The PDK used here is IHP SG13G2 with a modified .lib file: the timing, capacitance and power values were changed, while the .lef, .gds and wire RC files are unchanged. All results below are for the modified .lib, and differ from what the original PDK gives.

## src/rtl/seq_match_pkg.sv

```systemverilog
// Shared types for the run-controlled serial pattern detector.
package seq_match_pkg;

    typedef enum logic [1:0] {
        S_IDLE = 2'd0,
        S_ARM  = 2'd1,
        S_RUN  = 2'd2,
        S_DONE = 2'd3
    } state_t;

endpackage

```

## src/rtl/seq_match_shift.sv

```systemverilog
// Pattern shift register with fill counter; hit is the combinational match
// of the history plus the bit being sampled right now.
module seq_match_shift #(
    parameter int PAT_W = 3
) (
    input  logic             clk,
    input  logic             arstn,
    input  logic             clr,
    input  logic             shift_en,
    input  logic             w,
    input  logic [PAT_W-1:0] pattern,
    output logic             hit
);

    localparam int FILL_W = $clog2(PAT_W + 1);

    logic [PAT_W-2:0]  sr;
    logic [PAT_W-1:0]  sr_nxt;
    logic [FILL_W-1:0] fill;

    assign sr_nxt = {sr, w};
    // Only PAT_W-1 history bits are kept; the newest bit completes the window.
    assign hit    = shift_en && (fill >= FILL_W'(PAT_W - 1)) && (sr_nxt == pattern);

    always_ff @(posedge clk or negedge arstn) begin
        if (!arstn) begin
            sr   <= '0;
            fill <= '0;
        end else if (clr) begin
            sr   <= '0;
            fill <= '0;
        end else if (shift_en) begin
            sr <= sr_nxt[PAT_W-2:0];
            if (fill != FILL_W'(PAT_W)) fill <= fill + 1'b1;
        end
    end

endmodule

```

## src/rtl/seq_match_ctrl.sv

```systemverilog
// Run controller for the serial pattern detector: arms, counts bits and
// matches, and ends the run on window expiry or stop.
module seq_match_ctrl
    import seq_match_pkg::*;
#(
    parameter int PAT_W = 3,
    parameter int CNT_W = 8,
    parameter int WIN_W = 8
) (
    input  logic             clk,
    input  logic             arstn,
    input  logic             start,
    input  logic             stop,
    input  logic [PAT_W-1:0] cfg_pattern,
    input  logic [WIN_W-1:0] cfg_len,
    input  logic             w,
    input  logic             w_valid,
    output logic             q,
    output logic             busy,
    output logic             done,
    output logic [CNT_W-1:0] match_cnt,
    output logic             cnt_sat,
    output logic [1:0]       dbg_state
);

    // Stream handshake: w is taken on any RUN cycle with w_valid=1 and
    // stop=0; there is no ready, so the source is never back-pressured.

    localparam logic [CNT_W-1:0] CNT_MAX = {CNT_W{1'b1}};
    localparam logic [WIN_W-1:0] WIN_MAX = {WIN_W{1'b1}};

    state_t           state;
    logic [PAT_W-1:0] pattern_r;
    logic [WIN_W-1:0] len_r;
    logic [WIN_W-1:0] bitcnt;
    logic             sample;
    logic             clr;
    logic             last_bit;
    logic             hit;

    assign sample    = (state == S_RUN) && w_valid && !stop;
    assign clr       = (state == S_IDLE) && start;
    assign last_bit  = (len_r != '0) && ((bitcnt + 1'b1) == len_r);
    assign dbg_state = state;

    seq_match_shift #(.PAT_W(PAT_W)) u_shift (
        .clk      (clk),
        .arstn    (arstn),
        .clr      (clr),
        .shift_en (sample),
        .w        (w),
        .pattern  (pattern_r),
        .hit      (hit)
    );

    always_ff @(posedge clk or negedge arstn) begin
        if (!arstn) begin
            state     <= S_IDLE;
            pattern_r <= '0;
            len_r     <= '0;
            bitcnt    <= '0;
            match_cnt <= '0;
            cnt_sat   <= 1'b0;
            q         <= 1'b0;
            busy      <= 1'b0;
            done      <= 1'b0;
        end else begin
            q    <= 1'b0;
            done <= 1'b0;
            case (state)
                S_IDLE: begin
                    if (start) begin
                        pattern_r <= cfg_pattern;
                        len_r     <= cfg_len;
                        bitcnt    <= '0;
                        match_cnt <= '0;
                        cnt_sat   <= 1'b0;
                        busy      <= 1'b1;
                        state     <= S_ARM;
                    end
                end
                S_ARM: begin
                    state <= S_RUN;
                end
                S_RUN: begin
                    if (stop) begin
                        busy  <= 1'b0;
                        done  <= 1'b1;
                        state <= S_DONE;
                    end else if (w_valid) begin
                        if (bitcnt != WIN_MAX) bitcnt <= bitcnt + 1'b1;
                        if (hit) begin
                            q <= 1'b1;
                            if (match_cnt == CNT_MAX) cnt_sat   <= 1'b1;
                            else                      match_cnt <= match_cnt + 1'b1;
                        end
                        // The window-closing bit is still matched above.
                        if (last_bit) begin
                            busy  <= 1'b0;
                            done  <= 1'b1;
                            state <= S_DONE;
                        end
                    end
                end
                S_DONE: begin
                    state <= S_IDLE;
                end
                default: state <= S_IDLE;
            endcase
        end
    end

endmodule
```

## config.mk

```make
export PLATFORM = ihp-sg13g2
export DESIGN_NAME = seq_match_ctrl
export DESIGN_NICKNAME = d
export VERILOG_FILES = /design/src/rtl/seq_match_pkg.sv /design/src/rtl/seq_match_shift.sv /design/src/rtl/seq_match_ctrl.sv
export SDC_FILE = /design/constraint.sdc
export NUM_CORES = 1
export LEC_CHECK = 0
export BUFFER_PORTS_ARGS = -buffer_cell sg13g2_buf_2
export CAP_MARGIN = 20
export CELL_PAD_IN_SITES_DETAIL_PLACEMENT = 1
export CELL_PAD_IN_SITES_GLOBAL_PLACEMENT = 1
export CORE_AREA = 30 30 142 112
export DETAILED_ROUTE_END_ITERATION = 10
export DIE_AREA = 0 0 172 142
export GPL_TIMING_DRIVEN = 0
export HOLD_SLACK_MARGIN = 0.15
export LIB_FILES = /design/modified/sg13g2_stdcell_typ_1p20V_25C.lib
export PLACE_DENSITY_LB_ADDON = 0.05
export RECOVER_POWER = 100
export SYNTH_ARGS = -nofsm -noshare
export SYNTH_HDL_FRONTEND = slang
export SYNTH_HIERARCHICAL = 1
export SYNTH_SLANG_ARGS = --single-unit
export TNS_END_PERCENT = 10
```

## constraint.sdc

```tcl
create_clock -name clk -period 1.1 [get_ports clk]
set_input_delay 0.11 -clock clk [delete_from_list [all_inputs] [get_ports clk]]
set_output_delay 0.11 -clock clk [all_outputs]
set_load 0.1 [all_outputs]
```

## ihp-sg13g2_excerpts/config.mk

```make
# Excerpt of ihp-sg13g2/config.mk
# The design's config.mk overrides what is set with ?=.
export DONT_USE_CELLS += \
sg13g2_lgcp_1 \
sg13g2_sighold \
sg13g2_slgcp_1 \
sg13g2_dfrbp_2
export CORE_MARGIN ?= 17.5
export PLACE_DENSITY ?= 0.65
export MIN_ROUTING_LAYER    ?= Metal2
export MAX_ROUTING_LAYER    ?= Metal5
```

## ihp-sg13g2_excerpts/tech.lef

```lef
# Excerpt of ihp-sg13g2/lef/sg13g2_tech.lef
LAYER Metal1
  TYPE ROUTING ;
  DIRECTION HORIZONTAL ;
  PITCH 0.42 ;
  WIDTH 0.16 ;
END Metal1
LAYER Metal2
  TYPE ROUTING ;
  DIRECTION VERTICAL ;
  PITCH 0.48 ;
  WIDTH 0.20 ;
END Metal2
LAYER Metal3
  TYPE ROUTING ;
  DIRECTION HORIZONTAL ;
  PITCH 0.42 ;
  WIDTH 0.20 ;
END Metal3
LAYER Metal4
  TYPE ROUTING ;
  DIRECTION VERTICAL ;
  PITCH 0.48 ;
  WIDTH 0.20 ;
END Metal4
LAYER Metal5
  TYPE ROUTING ;
  DIRECTION HORIZONTAL ;
  PITCH 0.42 ;
  WIDTH 0.20 ;
END Metal5
# Excerpt of ihp-sg13g2/lef/sg13g2_stdcell.lef
SITE CoreSite
  CLASS CORE ;
  SIZE 0.48 BY 3.78 ;
END CoreSite
```

## ihp-sg13g2_excerpts/setRC.tcl

```tcl
# Excerpt of ihp-sg13g2/setRC.tcl
# Resistance in kohm and capacitance in pF, per um of wire. Final timing uses extracted values instead.
set_layer_rc -layer Metal2 -resistance 2.53519E-03 -capacitance 1.69121E-04
set_layer_rc -layer Metal3 -resistance 1.54329E-03 -capacitance 1.82832E-04
set_layer_rc -layer Metal4 -resistance 6.31424E-04 -capacitance 1.66454E-04
set_layer_rc -layer Metal5 -resistance 6.84051E-04 -capacitance 8.57431E-05
set_wire_rc -signal -resistance 2.07259E-03 -capacitance 1.73072E-04
set_wire_rc -clock -resistance 2.48603E-03 -capacitance 1.44812E-04
```

## ihp-sg13g2_excerpts/modified/cells.lib

```liberty
/* Modified .lib (not the original IHP SG13G2 values) */
/* An excerpt, not the whole library; the values are the modified ones that the flow read. It holds,
   for a selection of cell families, the type with the most instances after synthesis (run 1). It
   also covers part of the worst setup path after synthesis (run 1). Delay tables are given for some
   arcs of that path, cut to the rows and columns near its slews and loads. Of an arc's conditions,
   only those that set its delay on the path are kept. The other tables are samples, cut to their
   first index points. Other cells, attributes and tables are omitted. */
/* /design/modified/sg13g2_stdcell_typ_1p20V_25C.lib (modified) */
library (sg13g2_stdcell_typ_1p20V_25C) {
  delay_model : table_lookup;
  capacitive_load_unit (1,pf);
  leakage_power_unit : "1pW";
  time_unit : "1ns";
  voltage_unit : "1V";
  nom_voltage : 1.2;
  power_lut_template (POWER_7x7ds1) {
    variable_1 : input_transition_time;
    variable_2 : total_output_net_capacitance;
  }
  lu_table_template (TIMING_DELAY_7x7ds1) {
    variable_1 : input_net_transition;
    variable_2 : total_output_net_capacitance;
  }
  power_lut_template (passive_POWER_7x1ds1) {
    variable_1 : input_transition_time;
  }
  cell (sg13g2_a21oi_1) {
    area : 9.072;
    cell_leakage_power : 128.214;
    pin (Y) {
      direction : "output";
      function : "!((A1*A2)+B1)";
      max_capacitance : 0.3;
      timing () {
        related_pin : "A1";
        timing_sense : negative_unate;
        timing_type : combinational;
        cell_rise (TIMING_DELAY_7x7ds1) {
          index_1 ("0.0186, 0.0966");
          index_2 ("0.001, 0.0234");
          values ( \
            "0.0351826, 0.134027", \
            "0.0544859, 0.158371" \
          );
        }
      }
    }
    pin (A1) {
      direction : "input";
      capacitance : 0.00295364;
    }
    pin (A2) {
      direction : "input";
      capacitance : 0.0029885;
    }
    pin (B1) {
      direction : "input";
      capacitance : 0.00282072;
    }
  }
  cell (sg13g2_and2_1) {
    area : 9.072;
    cell_leakage_power : 130.73;
    pin (X) {
      direction : "output";
      function : "(A*B)";
      max_capacitance : 0.3;
      timing () {
        related_pin : "B";
        timing_sense : positive_unate;
        timing_type : combinational;
        cell_rise (TIMING_DELAY_7x7ds1) {
          index_1 ("0.0186, 0.0966");
          index_2 ("0.001, 0.0234");
          values ( \
            "0.0644866, 0.127133", \
            "0.0926216, 0.155987" \
          );
        }
      }
    }
    pin (A) {
      direction : "input";
      capacitance : 0.00282224;
    }
    pin (B) {
      direction : "input";
      capacitance : 0.00281509;
    }
  }
  cell (sg13g2_buf_1) {
    area : 7.2576;
    pin (X) {
      direction : "output";
      function : "A";
      max_capacitance : 0.3;
      timing () {
        related_pin : "A";
        timing_sense : positive_unate;
        timing_type : combinational;
        cell_rise (TIMING_DELAY_7x7ds1) {
          index_1 ("0.0186, 0.0966");
          index_2 ("0.0234, 0.039, 0.0648");
          values ( \
            "0.0714953, 0.0985124, 0.143108", \
            "0.0925214, 0.119582, 0.164108" \
          );
        }
      }
    }
    pin (A) {
      direction : "input";
      capacitance : 0.00178808;
    }
  }
  cell (sg13g2_buf_8) {
    area : 23.5872;
    cell_leakage_power : 429.468;
    pin (X) {
      direction : "output";
      function : "A";
      max_capacitance : 2.4;
    }
    pin (A) {
      direction : "input";
      capacitance : 0.00676697;
    }
  }
  cell (sg13g2_dfrbpq_1) {
    area : 48.9888;
    cell_leakage_power : 301.204;
    pin (Q) {
      direction : "output";
      function : "IQ";
      max_capacitance : 0.3;
      timing () {
        related_pin : "CLK";
        timing_sense : non_unate;
        timing_type : rising_edge;
        cell_rise (TIMING_DELAY_7x7ds1) {
          index_1 ("0.0186, 0.0966");
          index_2 ("0.108, 0.18");
          values ( \
            "0.292022, 0.419495", \
            "0.316331, 0.443885" \
          );
        }
      }
    }
    pin (CLK) {
      direction : "input";
      capacitance : 0.00238192;
      internal_power () {
        rise_power (passive_POWER_7x1ds1) {
          index_1 ("0.0186, 0.0966, 0.174");
          values ( \
            "0.00972118, 0.00938124, 0.00940447" \
          );
        }
      }
    }
    pin (D) {
      direction : "input";
      capacitance : 0.00122087;
    }
    pin (RESET_B) {
      direction : "input";
      capacitance : 0.00437453;
    }
    ff (IQ,IQN) {
      clear : "RESET_B'";
      clocked_on : "CLK";
      next_state : "D";
    }
  }
  cell (sg13g2_inv_1) {
    area : 5.4432;
    cell_leakage_power : 42.2121;
    pin (Y) {
      direction : "output";
      function : "!(A)";
      max_capacitance : 0.3;
      timing () {
        related_pin : "A";
        timing_sense : negative_unate;
        timing_type : combinational;
        cell_rise (TIMING_DELAY_7x7ds1) {
          index_1 ("0.0186, 0.0966");
          index_2 ("0.0234, 0.039");
          values ( \
            "0.0577299, 0.0871332", \
            "0.0866177, 0.117193" \
          );
        }
      }
    }
    pin (A) {
      direction : "input";
      capacitance : 0.00306817;
    }
  }
  cell (sg13g2_mux2_1) {
    area : 18.144;
    cell_leakage_power : 145.34;
    pin (X) {
      direction : "output";
      function : "(!S*A0)+(S*A1)";
      max_capacitance : 0.3;
      timing () {
        related_pin : "S";
        timing_sense : negative_unate;
        timing_type : combinational;
        when : "(A0 * !A1)";
        cell_rise (TIMING_DELAY_7x7ds1) {
          index_1 ("0.0186, 0.0966, 0.174");
          index_2 ("0.001, 0.0234");
          values ( \
            "0.0855159, 0.136755", \
            "0.110159, 0.161475", \
            "0.125484, 0.176781" \
          );
        }
      }
      internal_power () {
        related_pin : "S";
        rise_power (POWER_7x7ds1) {
          index_1 ("0.0186, 0.0966");
          index_2 ("0.001, 0.0234");
          values ( \
            "0.0114367, 0.0119163", \
            "0.0113216, 0.0117769" \
          );
        }
      }
    }
    pin (A0) {
      direction : "input";
      capacitance : 0.0020298;
    }
    pin (A1) {
      direction : "input";
      capacitance : 0.00210577;
    }
    pin (S) {
      direction : "input";
      capacitance : 0.00368673;
    }
  }
  cell (sg13g2_nand2_1) {
    area : 7.2576;
    cell_leakage_power : 51.9972;
    pin (Y) {
      direction : "output";
      function : "!(A*B)";
      max_capacitance : 0.3;
      timing () {
        related_pin : "A";
        timing_sense : negative_unate;
        timing_type : combinational;
        cell_fall (TIMING_DELAY_7x7ds1) {
          index_1 ("0.0186, 0.0966");
          index_2 ("0.001, 0.0234");
          values ( \
            "0.0186926, 0.076968", \
            "0.0328173, 0.102671" \
          );
        }
      }
    }
    pin (A) {
      direction : "input";
      capacitance : 0.00222217;
    }
    pin (B) {
      direction : "input";
      capacitance : 0.00229315;
    }
  }
  cell (sg13g2_nor2_1) {
    area : 7.2576;
    cell_leakage_power : 61.3634;
    pin (Y) {
      direction : "output";
      function : "!(A+B)";
      max_capacitance : 0.3;
    }
    pin (A) {
      direction : "input";
      capacitance : 0.00301027;
    }
    pin (B) {
      direction : "input";
      capacitance : 0.00288987;
    }
  }
  cell (sg13g2_nor4_2) {
    area : 21.7728;
    pin (Y) {
      direction : "output";
      function : "!(A+B+C+D)";
      max_capacitance : 0.6;
      timing () {
        related_pin : "C";
        timing_sense : negative_unate;
        timing_type : combinational;
        cell_rise (TIMING_DELAY_7x7ds1) {
          index_1 ("0.0186, 0.0966");
          index_2 ("0.001, 0.0468, 0.078");
          values ( \
            "0.0841704, 0.337186, 0.506872", \
            "0.105952, 0.361219, 0.531419" \
          );
        }
      }
    }
    pin (A) {
      direction : "input";
      capacitance : 0.00570129;
    }
    pin (B) {
      direction : "input";
      capacitance : 0.00565999;
    }
    pin (C) {
      direction : "input";
      capacitance : 0.00561534;
    }
    pin (D) {
      direction : "input";
      capacitance : 0.00547863;
    }
  }
  cell (sg13g2_o21ai_1) {
    area : 9.072;
    cell_leakage_power : 91.1808;
    pin (Y) {
      direction : "output";
      function : "!((A1+A2)*B1)";
      max_capacitance : 0.3;
      timing () {
        related_pin : "A2";
        timing_sense : negative_unate;
        timing_type : combinational;
        cell_rise (TIMING_DELAY_7x7ds1) {
          index_1 ("0.0186, 0.0966, 0.174");
          index_2 ("0.001, 0.0234, 0.039");
          values ( \
            "0.0391841, 0.144964, 0.216903", \
            "0.0588913, 0.168835, 0.24101", \
            "0.0727231, 0.192153, 0.264621" \
          );
        }
      }
    }
    pin (A1) {
      direction : "input";
      capacitance : 0.00306811;
    }
    pin (A2) {
      direction : "input";
      capacitance : 0.00303995;
    }
    pin (B1) {
      direction : "input";
      capacitance : 0.00292076;
    }
  }
  cell (sg13g2_or2_1) {
    area : 9.072;
    cell_leakage_power : 74.6817;
    pin (X) {
      direction : "output";
      function : "(A+B)";
      max_capacitance : 0.3;
      timing () {
        related_pin : "A";
        timing_sense : positive_unate;
        timing_type : combinational;
        cell_rise (TIMING_DELAY_7x7ds1) {
          index_1 ("0.0186, 0.0966, 0.174");
          index_2 ("0.001, 0.0234");
          values ( \
            "0.0343837, 0.074628", \
            "0.0570535, 0.0976171", \
            "0.0716732, 0.112767" \
          );
        }
      }
    }
    pin (A) {
      direction : "input";
      capacitance : 0.00219719;
    }
    pin (B) {
      direction : "input";
      capacitance : 0.00204444;
    }
  }
  cell (sg13g2_xnor2_1) {
    area : 14.5152;
    cell_leakage_power : 229.825;
    pin (Y) {
      direction : "output";
      function : "!(A^B)";
      max_capacitance : 0.3;
      timing () {
        related_pin : "A";
        timing_sense : non_unate;
        timing_type : combinational;
        cell_rise (TIMING_DELAY_7x7ds1) {
          index_1 ("0.0186, 0.0966");
          index_2 ("0.001, 0.0234, 0.039");
          values ( \
            "0.0446048, 0.15286, 0.226605", \
            "0.067189, 0.179238, 0.253281" \
          );
        }
      }
      internal_power () {
        related_pin : "B";
        rise_power (POWER_7x7ds1) {
          index_1 ("0.0186, 0.0966");
          index_2 ("0.001, 0.0234, 0.039");
          values ( \
            "0.0105797, 0.0105357, 0.0102957", \
            "0.0101312, 0.0103409, 0.01029" \
          );
        }
      }
    }
    pin (A) {
      direction : "input";
      capacitance : 0.00421634;
    }
    pin (B) {
      direction : "input";
      capacitance : 0.00381623;
    }
  }
}
```

The following results are with the modified .lib, not the original.
; ---- Cells and area after synthesis (run 1), for the excerpt's cell types
[synth_cell_usage]
columns = cell_type, n, total_area_um2
row1 = dfrbpq_1, 37, 1812.6
row2 = nand2_1, 17, 123.4
row3 = a21oi_1, 14, 127.0
row4 = mux2_1, 13, 235.9
row5 = o21ai_1, 12, 108.9
row6 = inv_1, 11, 59.9
row7 = xnor2_1, 9, 130.6
row8 = nor2_1, 9, 65.3
row9 = and2_1, 7, 63.5
row10 = buf_8, 3, 70.8
row11 = buf_1, 3, 21.8
row12 = nor4_2, 2, 43.5
row13 = or2_1, 1, 9.1
row14 = types not in the excerpt (22), 63, 716.5
row15 = all cells, 201, 3588.7

; ---- Cell delays on the worst setup path before layout (run 1)
; No wires, ideal clock.
[synth_path_start]
path_kind = register to register
launch_clock_arrival_ns = 0.0000
[synth_arcs]
columns = cell_type, arc, edge_in_out, in_slew_ns, load_cap_pF, cell_delay_ns, out_arrival_ns
row1 = dfrbpq_1, CLK -> Q, rise -> rise, 0.0000, 0.1154, 0.2994, 0.2994
row2 = nor2b_2, B_N -> Y, rise -> rise, 0.3022, 0.0133, 0.1927, 0.4921
row3 = nand2_1, A -> Y, rise -> fall, 0.0946, 0.0060, 0.0480, 0.5401
row4 = inv_1, A -> Y, fall -> rise, 0.0366, 0.0237, 0.0649, 0.6050
row5 = nand2_1, B -> Y, rise -> fall, 0.0708, 0.0056, 0.0448, 0.6498
row6 = nor4_2, C -> Y, fall -> rise, 0.0303, 0.0052, 0.1107, 0.7606
row7 = nand2_1, B -> Y, rise -> fall, 0.0988, 0.0029, 0.0427, 0.8033
row8 = o21ai_1, A2 -> Y, fall -> rise, 0.0456, 0.0053, 0.0664, 0.8697
row9 = and2_1, B -> X, rise -> rise, 0.0614, 0.0018, 0.0822, 0.9519
row10 = buf_1, A -> X, rise -> rise, 0.0211, 0.0270, 0.0784, 1.0304
row11 = and3_1, A -> X, rise -> rise, 0.0733, 0.0045, 0.1130, 1.1433
row12 = nand2_1, B -> Y, rise -> fall, 0.0354, 0.0036, 0.0321, 1.1754
row13 = mux2_1, S -> X, fall -> rise, 0.0470, 0.0012, 0.0950, 1.2704
[synth_path_end]
arrival_time_ns = 1.2704
t_required_ns = 1.0262
setup_slack_ns = -0.2442

The following results are with the modified .lib, not the original.
==> results of run 1 <==
## sequential cells by signal, indices dropped and copies added, names as in the netlist
name          flops
busy              1
bitcnt            8
match_cnt         8
len_r             8
q                 1
cnt_sat           1
u_shift/fill      2
dbg_state         2
pattern_r         3
done              1
u_shift/sr        2
## through the flow
stage	std cells	power, mW	hold WS [ps]
floorplan	201	3.385	167.3
global placement	231	3.705	181.0
detailed placement	242	3.809	184.5
CTS	290	4.872	150.1
global route	291	5.105	171.5
finish	291	4.850	163.8
## cell usage in the layout, fill, tap and decap left out, drive strengths merged
cell type	count
a21o	4
a21oi	14
a221oi	1
a22oi	4
and2	8
and3	4
and4	2
buf	85
dfrbpq	37
dlygate4sd3	13
inv	11
mux2	14
nand2	19
nand2b	6
nand3	7
nand3b	3
nand4	8
nor2	11
nor2b	5
nor3	5
nor4	3
o21ai	12
or2	1
xnor2	9
xor2	5
## cell type report
class / count / share of cell area, %
buffer: 8 / 2.730
timing repair buffer: 74 / 15.82
inverter: 11 / 1.445
sequential: 37 / 40.18
clock buffer: 16 / 4.135
multi-input combinational: 145 / 35.69
## worst max-delay path, stage by stage (launching register included)
cell and delay, ps:
sg13g2_dfrbpq_2 120, sg13g2_nor2b_2 110, sg13g2_nand2_2 50, sg13g2_inv_4 20
sg13g2_nand2_2 30, sg13g2_nor4_2 100, sg13g2_nand2_1 60, sg13g2_o21ai_1 80
sg13g2_and2_1 80, sg13g2_buf_2 50, sg13g2_buf_8 50, sg13g2_and3_1 100
sg13g2_nand2_1 40, sg13g2_mux2_1 90
## repair_timing
action                                 in CTS  in global routing
hold buffers                               13                  0
pin swaps                                   3                  5
setup buffers                              20                  6
endpoints found under the hold margin      13                  0
setup endpoints to repair                   3                 13
resized for setup                           4                  2
## metal layers
layer | GRT usage (%) | part of all wire [%] | wire length (um)
Metal5 | 0 | 0.095 | 8
Metal2 | 12.21 | 53 | 4487
Metal4 | 0 | 2.3 | 190
Metal3 | 7.858 | 44 | 3740
## logic make-up (layout without fill, tap and decap cells)
family,Yosys count,count (layout),synth area share [%]
AND/OR/NAND/NOR,82,82,22.20
multiplexers,14,14,7.129
buffers and inverters,19,109,4.904
XOR/XNOR,14,14,5.663
AO/OA/AOI/OAI,35,35,9.602
flip-flops,37,37,50.51
## power by group
part           internal, mW  switching, mW
logic                 0.959          0.829
registers              2.06          0.177
clock network         0.524          0.305
## worst paths after layout
| kind | cells after the start | slack, ps | to | startpoint |
|---|---|---|---|---|
| max | 13 | 60 | match_cnt[3]$_DFFE_PN0P_ | dbg_state[1]$_DFFE_PN0P_ |
| min | 4 | 160 | dbg_state[0]$_DFFE_PN0P_ | start |
| max reg2reg | 13 | 60 | match_cnt[3]$_DFFE_PN0P_ | dbg_state[1]$_DFFE_PN0P_ |
| min reg2reg | 1 | 190 | dbg_state[1]$_DFFE_PN0P_ | dbg_state[0]$_DFFE_PN0P_ |
| max in group asynchronous | 4 | 450 | dbg_state[0]$_DFFE_PN0P_ | arstn |
| min in group asynchronous | 2 | 350 | match_cnt[6]$_DFFE_PN0P_ | arstn |
==> impl_summary.txt, run 1 <==
----------------------------------------------------
[Global routing]
  Number of antenna violations at the first check in global routing ... 0
  Remaining global-route overflow ... 0
  Via count of the first global-routing pass ... 1936
  Wire length of the first global-routing pass ... 13120 um
  Pin count of the biggest net entering global routing ... 9
  Total routing usage reported by global routing ... 4.901%

[Synth]
  Most used standard cells in the synthesized netlist ... sg13g2_dfrbpq_1 (37), sg13g2_nand2_1 (17), sg13g2_a21oi_1 (14)
  Number of cells produced by synthesis ... 201
  Largest area contributor in the synthesized netlist ... sg13g2_dfrbpq_1
  Main synth FF type ... sg13g2_dfrbpq_1
  Number of distinct library cells after synthesis ... 35
  Top cell type's share of synthesized area ... 50.51%
  Number of storage elements in the synthesis netlist ... 37
  Number of nets produced by synthesis ... 218
  Fraction of the yosys area taken by sequential cells ... 50.51%
  Per-instance average area after synthesis ... 17.86 um^2
  Largest cells by area after synthesis ... sg13g2_dfrbpq_1 (51%), sg13g2_mux2_1 (6.6%), sg13g2_xnor2_1 (3.6%)
  Total number of yosys warnings ... 4
  Dominant cell by count in the synthesized netlist ... sg13g2_dfrbpq_1
  Cell Area, Synth ... 3589 um^2

[Timing]
  Min cycle time layout ... 1040 ps
  Worst Max-Slew Pin Slew ... 266.8 ps
  Least setup slack across all paths after layout ... 60.38 ps
  Max-fanout violation count ... 0
  Worst clock skew ... 6.263 ps
  Setup TNS ... 0 ps
  Number of max-slew violations in the final report ... 0
  Finish-stage setup viols ... 0
  Headroom to the max-slew limit ... 89.36%
  Count of final hold-check violations ... 0
  Final cycle utilization of the critical path ... 94.51%
  Maximum achievable frequency ... 961.9 MHz
  RSZ-0062 raised after global routing ... yes

[Clock network]
  Number of buffers inserted during clock tree synthesis ... 9
  Max Buffers Root-to-Sink ... 2
  Clock root buffer ... sg13g2_buf_4
  Clk pin slew, worst setup/hold paths ... 30 ps
  Clock tree from TritonCTS ... done
  Clock latency on the worst-skew pair ... 130 ps
  Clk sinks ... 37
  Htree depth ... 3

[Layout]
  Total number of nets in the final design ... 303
  Layout overhead on the synthesized area ... 25.94%
  Fillcell total ... 594
  Total area of multi-input combinational cells ... 1613 um^2
  Sequential cell area ... 1816 um^2
  Final core utilization ... 51.13%
  ANT cells ... 0
  Ratio of cells with drive above 1 in the final layout ... 20.62%
  Post-route standard cell area excluding fillers ... 4520 um^2

[Critical path]
  Endpoint kind of the worst setup timing path ... flop
  Kind of launch point of the worst setup path ... flop
  Maximum fanout encountered on the critical timing path ... 8
  Arrival time at the worst endpoint ... 1100 ps
  Data required time at the worst endpoint ... 1160 ps
  Category of the critical setup timing path ... flop to flop

[Floorplan]
  Die extent in y ... 142 um
  Die area ... 24420 um^2
  Placement Rows ... 21
  Core Box Area ... 8840 um^2
  Initial standard-cell utilization of the core ... 40.60%
  Width of the chip ... 172 um
  Tapcell Cnt ... 0
  Number of top-level pins ... 31

[Place]
  Total half-perimeter wirelength after legalization and detailed placement ... 6290 um
  Pre-CTS setup slack ... -94.34 ps
  Count of input and output buffers ... 30
  Final weighted congestion of routability-driven global placement ... 0.4815
  Post-detailed-placement cell area ... 3959 um^2

[Routing]
  Length of the first detailed-routing pass in iterations ... 4
  Routed WL ... 8427 um
  Residual antenna-violating net count after detailed routing ... 0
  Routed via count divided by cell count ... 6.089
  Via count ... 1772
  DRC marker count from the first detailed-route iteration ... 105
  WL/cell ... 28.96 um
  Total DRC errors in the routed layout ... 0

[Flow run]
  # Max-Cap Violations ... 0

[Power and ir drop]
  Peak VDD IR ... 10.64 mV
  Static power due to leakage ... 196.1 nW
  Power density relative to cell area ... 1073 nW/um^2

[Status]
  Status ... complete, no violations

[Worst hold path]
  Class of the most critical hold timing path ... input port to flop

----------------------------------------------------
Note: power is estimated with default switching activity, not from simulation.
==> run 2: changes to the inputs <==
--- a/config.mk
+++ b/config.mk
@@ -9,14 +9,15 @@
 export CAP_MARGIN = 20
 export CELL_PAD_IN_SITES_DETAIL_PLACEMENT = 1
 export CELL_PAD_IN_SITES_GLOBAL_PLACEMENT = 1
-export CORE_AREA = 30 30 142 112
+export CORE_AREA = 22 22 134 104
 export DETAILED_ROUTE_END_ITERATION = 10
-export DIE_AREA = 0 0 172 142
-export GPL_TIMING_DRIVEN = 0
+export DIE_AREA = 0 0 156 126
+export GPL_TIMING_DRIVEN = 1
 export HOLD_SLACK_MARGIN = 0.15
 export LIB_FILES = /design/modified/sg13g2_stdcell_typ_1p20V_25C.lib
 export PLACE_DENSITY_LB_ADDON = 0.05
 export RECOVER_POWER = 100
+export SLEW_MARGIN = 5
 export SYNTH_ARGS = -nofsm -noshare
 export SYNTH_HDL_FRONTEND = slang
 export SYNTH_HIERARCHICAL = 1
The following results are with the modified .lib, not the original.
==> run 2 against run 1 <==
Compared with the run above: first-iteration DRC count shrank 24%; sequential share of layout area grew 1.9 points; die area shrank 20%; clock power shrank 3.3%; setup slack gained 2.5 ps; clock-buffer cell count shrank 1; global-route usage grew 0.64 points; fmax grew 0.24%; combinational power shrank 17%; final cell count shrank 6.2%; highest routed layer is now Metal4.
==> impl_summary.txt, run 2 (synthesized netlist as in run 1, its figures left out) <==
----------------------------------------------------
[Status]
  Status ... complete, no violations

[Power and ir drop]
  Peak VDD IR ... 12.12 mV
  Power density relative to cell area ... 1057 nW/um^2
  Static power due to leakage ... 207.3 nW

[Timing]
  Finish-stage setup viols ... 0
  Number of max-slew violations in the final report ... 0
  Maximum achievable frequency ... 964.2 MHz
  Final cycle utilization of the critical path ... 94.29%
  Count of final hold-check violations ... 0
  Min cycle time layout ... 1037 ps
  Least setup slack across all paths after layout ... 62.83 ps
  Worst Max-Slew Pin Slew ... 152.1 ps
  Headroom to the max-slew limit ... 93.93%
  RSZ-0062 raised after global routing ... yes
  Worst clock skew ... 5.119 ps
  Max-fanout violation count ... 0

[Routing]
  Routed via count divided by cell count ... 5.989
  WL/cell ... 27.27 um
  Length of the first detailed-routing pass in iterations ... 4
  Residual antenna-violating net count after detailed routing ... 0
  Routed WL ... 7446 um
  Via count ... 1635
  DRC marker count from the first detailed-route iteration ... 80
  Total DRC errors in the routed layout ... 0

[Floorplan]
  Placement Rows ... 21
  Tapcell Cnt ... 0
  Die extent in y ... 126 um
  Core Box Area ... 8878 um^2
  Initial standard-cell utilization of the core ... 40.43%
  Number of top-level pins ... 31
  Die area ... 19660 um^2
  Width of the chip ... 156 um

[Place]
  Pre-CTS setup slack ... 46.54 ps
  Count of input and output buffers ... 30
  Total half-perimeter wirelength after legalization and detailed placement ... 5702 um
  Count of placed standard cells including taps ... 238
  Final weighted congestion of routability-driven global placement ... 0.4855
  Post-detailed-placement cell area ... 3870 um^2

[Layout]
  Regs by FF count ... bitcnt (8), len_r (8), match_cnt (8)
  Fillcell total ... 598
  Commonest non-fill, non-tap cell in the layout ... sg13g2_dfrbpq_1
  Total number of nets in the final design ... 286
  Ratio of cells with drive above 1 in the final layout ... 21.98%
  Total area of multi-input combinational cells ... 1613 um^2
  ANT cells ... 0
  Layout overhead on the synthesized area ... 20.37%
  Top library cells by usage in the layout, fill and taps aside ... sg13g2_dfrbpq_1 (35), sg13g2_buf_2 (34), sg13g2_buf_1 (24)
  Final core utilization ... 48.66%
  Final std cells w/o fill ... 273
  Post-route standard cell area excluding fillers ... 4320 um^2
  Sequential cell area ... 1816 um^2

[Worst hold path]
  Class of the most critical hold timing path ... input port to flop
  Hold path cells ... 4
  Worst hold endpoint ... dbg_state[0]$_DFFE_PN0P_
  Launch instance of the worst min-delay path ... start

[Critical path]
  Endpoint kind of the worst setup timing path ... flop
  Worst reg2reg setup slack ... 60 ps
  RR Endpoint ... match_cnt[3]$_DFFE_PN0P_
  Start of the worst register-to-register path ... dbg_state[1]$_DFFE_PN0P_
  Data required time at the worst endpoint ... 1150 ps
  Kind of launch point of the worst setup path ... flop
  Category of the critical setup timing path ... flop to flop
  Path depth of the worst reg2reg path ... 12
  Arrival time at the worst endpoint ... 1090 ps
  Maximum fanout encountered on the critical timing path ... 6

[Clock network]
  Clock tree from TritonCTS ... done
  Max Buffers Root-to-Sink ... 2
  Clock root buffer ... sg13g2_buf_4
  Htree depth ... 3
  Clk sinks ... 37
  Number of buffers inserted during clock tree synthesis ... 9
  Clock latency on the worst-skew pair ... 130 ps
  Clk pin slew, worst setup/hold paths ... 30 ps

[Global routing]
  Wire length of the first global-routing pass ... 12080 um
  Pin count of the biggest net entering global routing ... 9
  Total routing usage reported by global routing ... 5.544%
  Number of antenna violations at the first check in global routing ... 0
  Via count of the first global-routing pass ... 1856
  Remaining global-route overflow ... 0

[Flow run]
  # Max-Cap Violations ... 0

----------------------------------------------------
## run 2: cell types whose count changed in the layout (fill, tap and decap cells not counted)
cell | before | now
sg13g2_buf_4 | 11 | 9
sg13g2_buf_8 | 4 | 0
sg13g2_buf_2 | 28 | 34
sg13g2_buf_1 | 42 | 24
## run 2: stage by stage
step / setup TNS [ps] / hold slack, ps / total power, mW
after CTS: 0 / 167.8 / 4.560
after detailed placement: 0 / 183.7 / 3.695
after global placement: 0 / 179.8 / 3.664
after floorplan: -12.87 / 167.3 / 3.385
final: 0 / 168.2 / 4.568
after global routing: -26.78 / 175.2 / 4.809
## run 2: metal layers
metal,wire length (um),global-route usage [%],vias up
Metal1,-,-,866
Metal2,3910,13.21,756
Metal3,3500,9.399,13
Metal4,36,0,0
Metal5,0,0,-
## run 2: repair_timing
action	CTS	global route
endpoints found under the setup margin	0	4
hold endpoints to repair	15	0
setup buffers	0	7
resized for setup	0	2
hold buffers	13	0
## run 2: critical path, stage by stage (launching register included)
cell and delay, ps:
sg13g2_dfrbpq_2 130, sg13g2_nor2b_2 110, sg13g2_nand2_2 50, sg13g2_inv_4 20, sg13g2_nand2_2 20, sg13g2_nor4_2 130
sg13g2_nand2_1 40, sg13g2_o21ai_1 80, sg13g2_and2_1 100, sg13g2_buf_1 40, sg13g2_and3_1 100, sg13g2_nand2_1 30
sg13g2_mux2_1 90
## run 2: worst max-delay path by stage
stage	start	endpoint	slack, ps	cells past startpoint
finish	dbg_state[1]$_DFFE_PN0P_	match_cnt[3]$_DFFE_PN0P_	60	12
global route	dbg_state[1]$_DFFE_PN0P_	match_cnt[3]$_DFFE_PN0P_	-20	12
CTS	w	match_cnt[7]$_DFFE_PN0P_	20	11
detailed placement	w_valid	match_cnt[7]$_DFFE_PN0P_	50	13
global placement	w_valid	match_cnt[5]$_DFFE_PN0P_	130	13
floorplan	dbg_state[1]$_DFFE_PN0P_	match_cnt[3]$_DFFE_PN0P_	-10	12
## run 2: layout make-up
cell class	instances	area share, %
clock buffers	15	4.158
inverters	11	1.512
multi-input cells	145	37.34
flip-flops and latches	37	42.04
repair buffers	65	14.95
## run 2: power by group
group | total [mW] | internal, mW | switching [mW]
clock | 0.802 | 0.510 | 0.291
sequential | 2.27 | 2.06 | 0.215
combinational | 1.49 | 0.761 | 0.732
total | 4.57 | 3.33 | 1.24
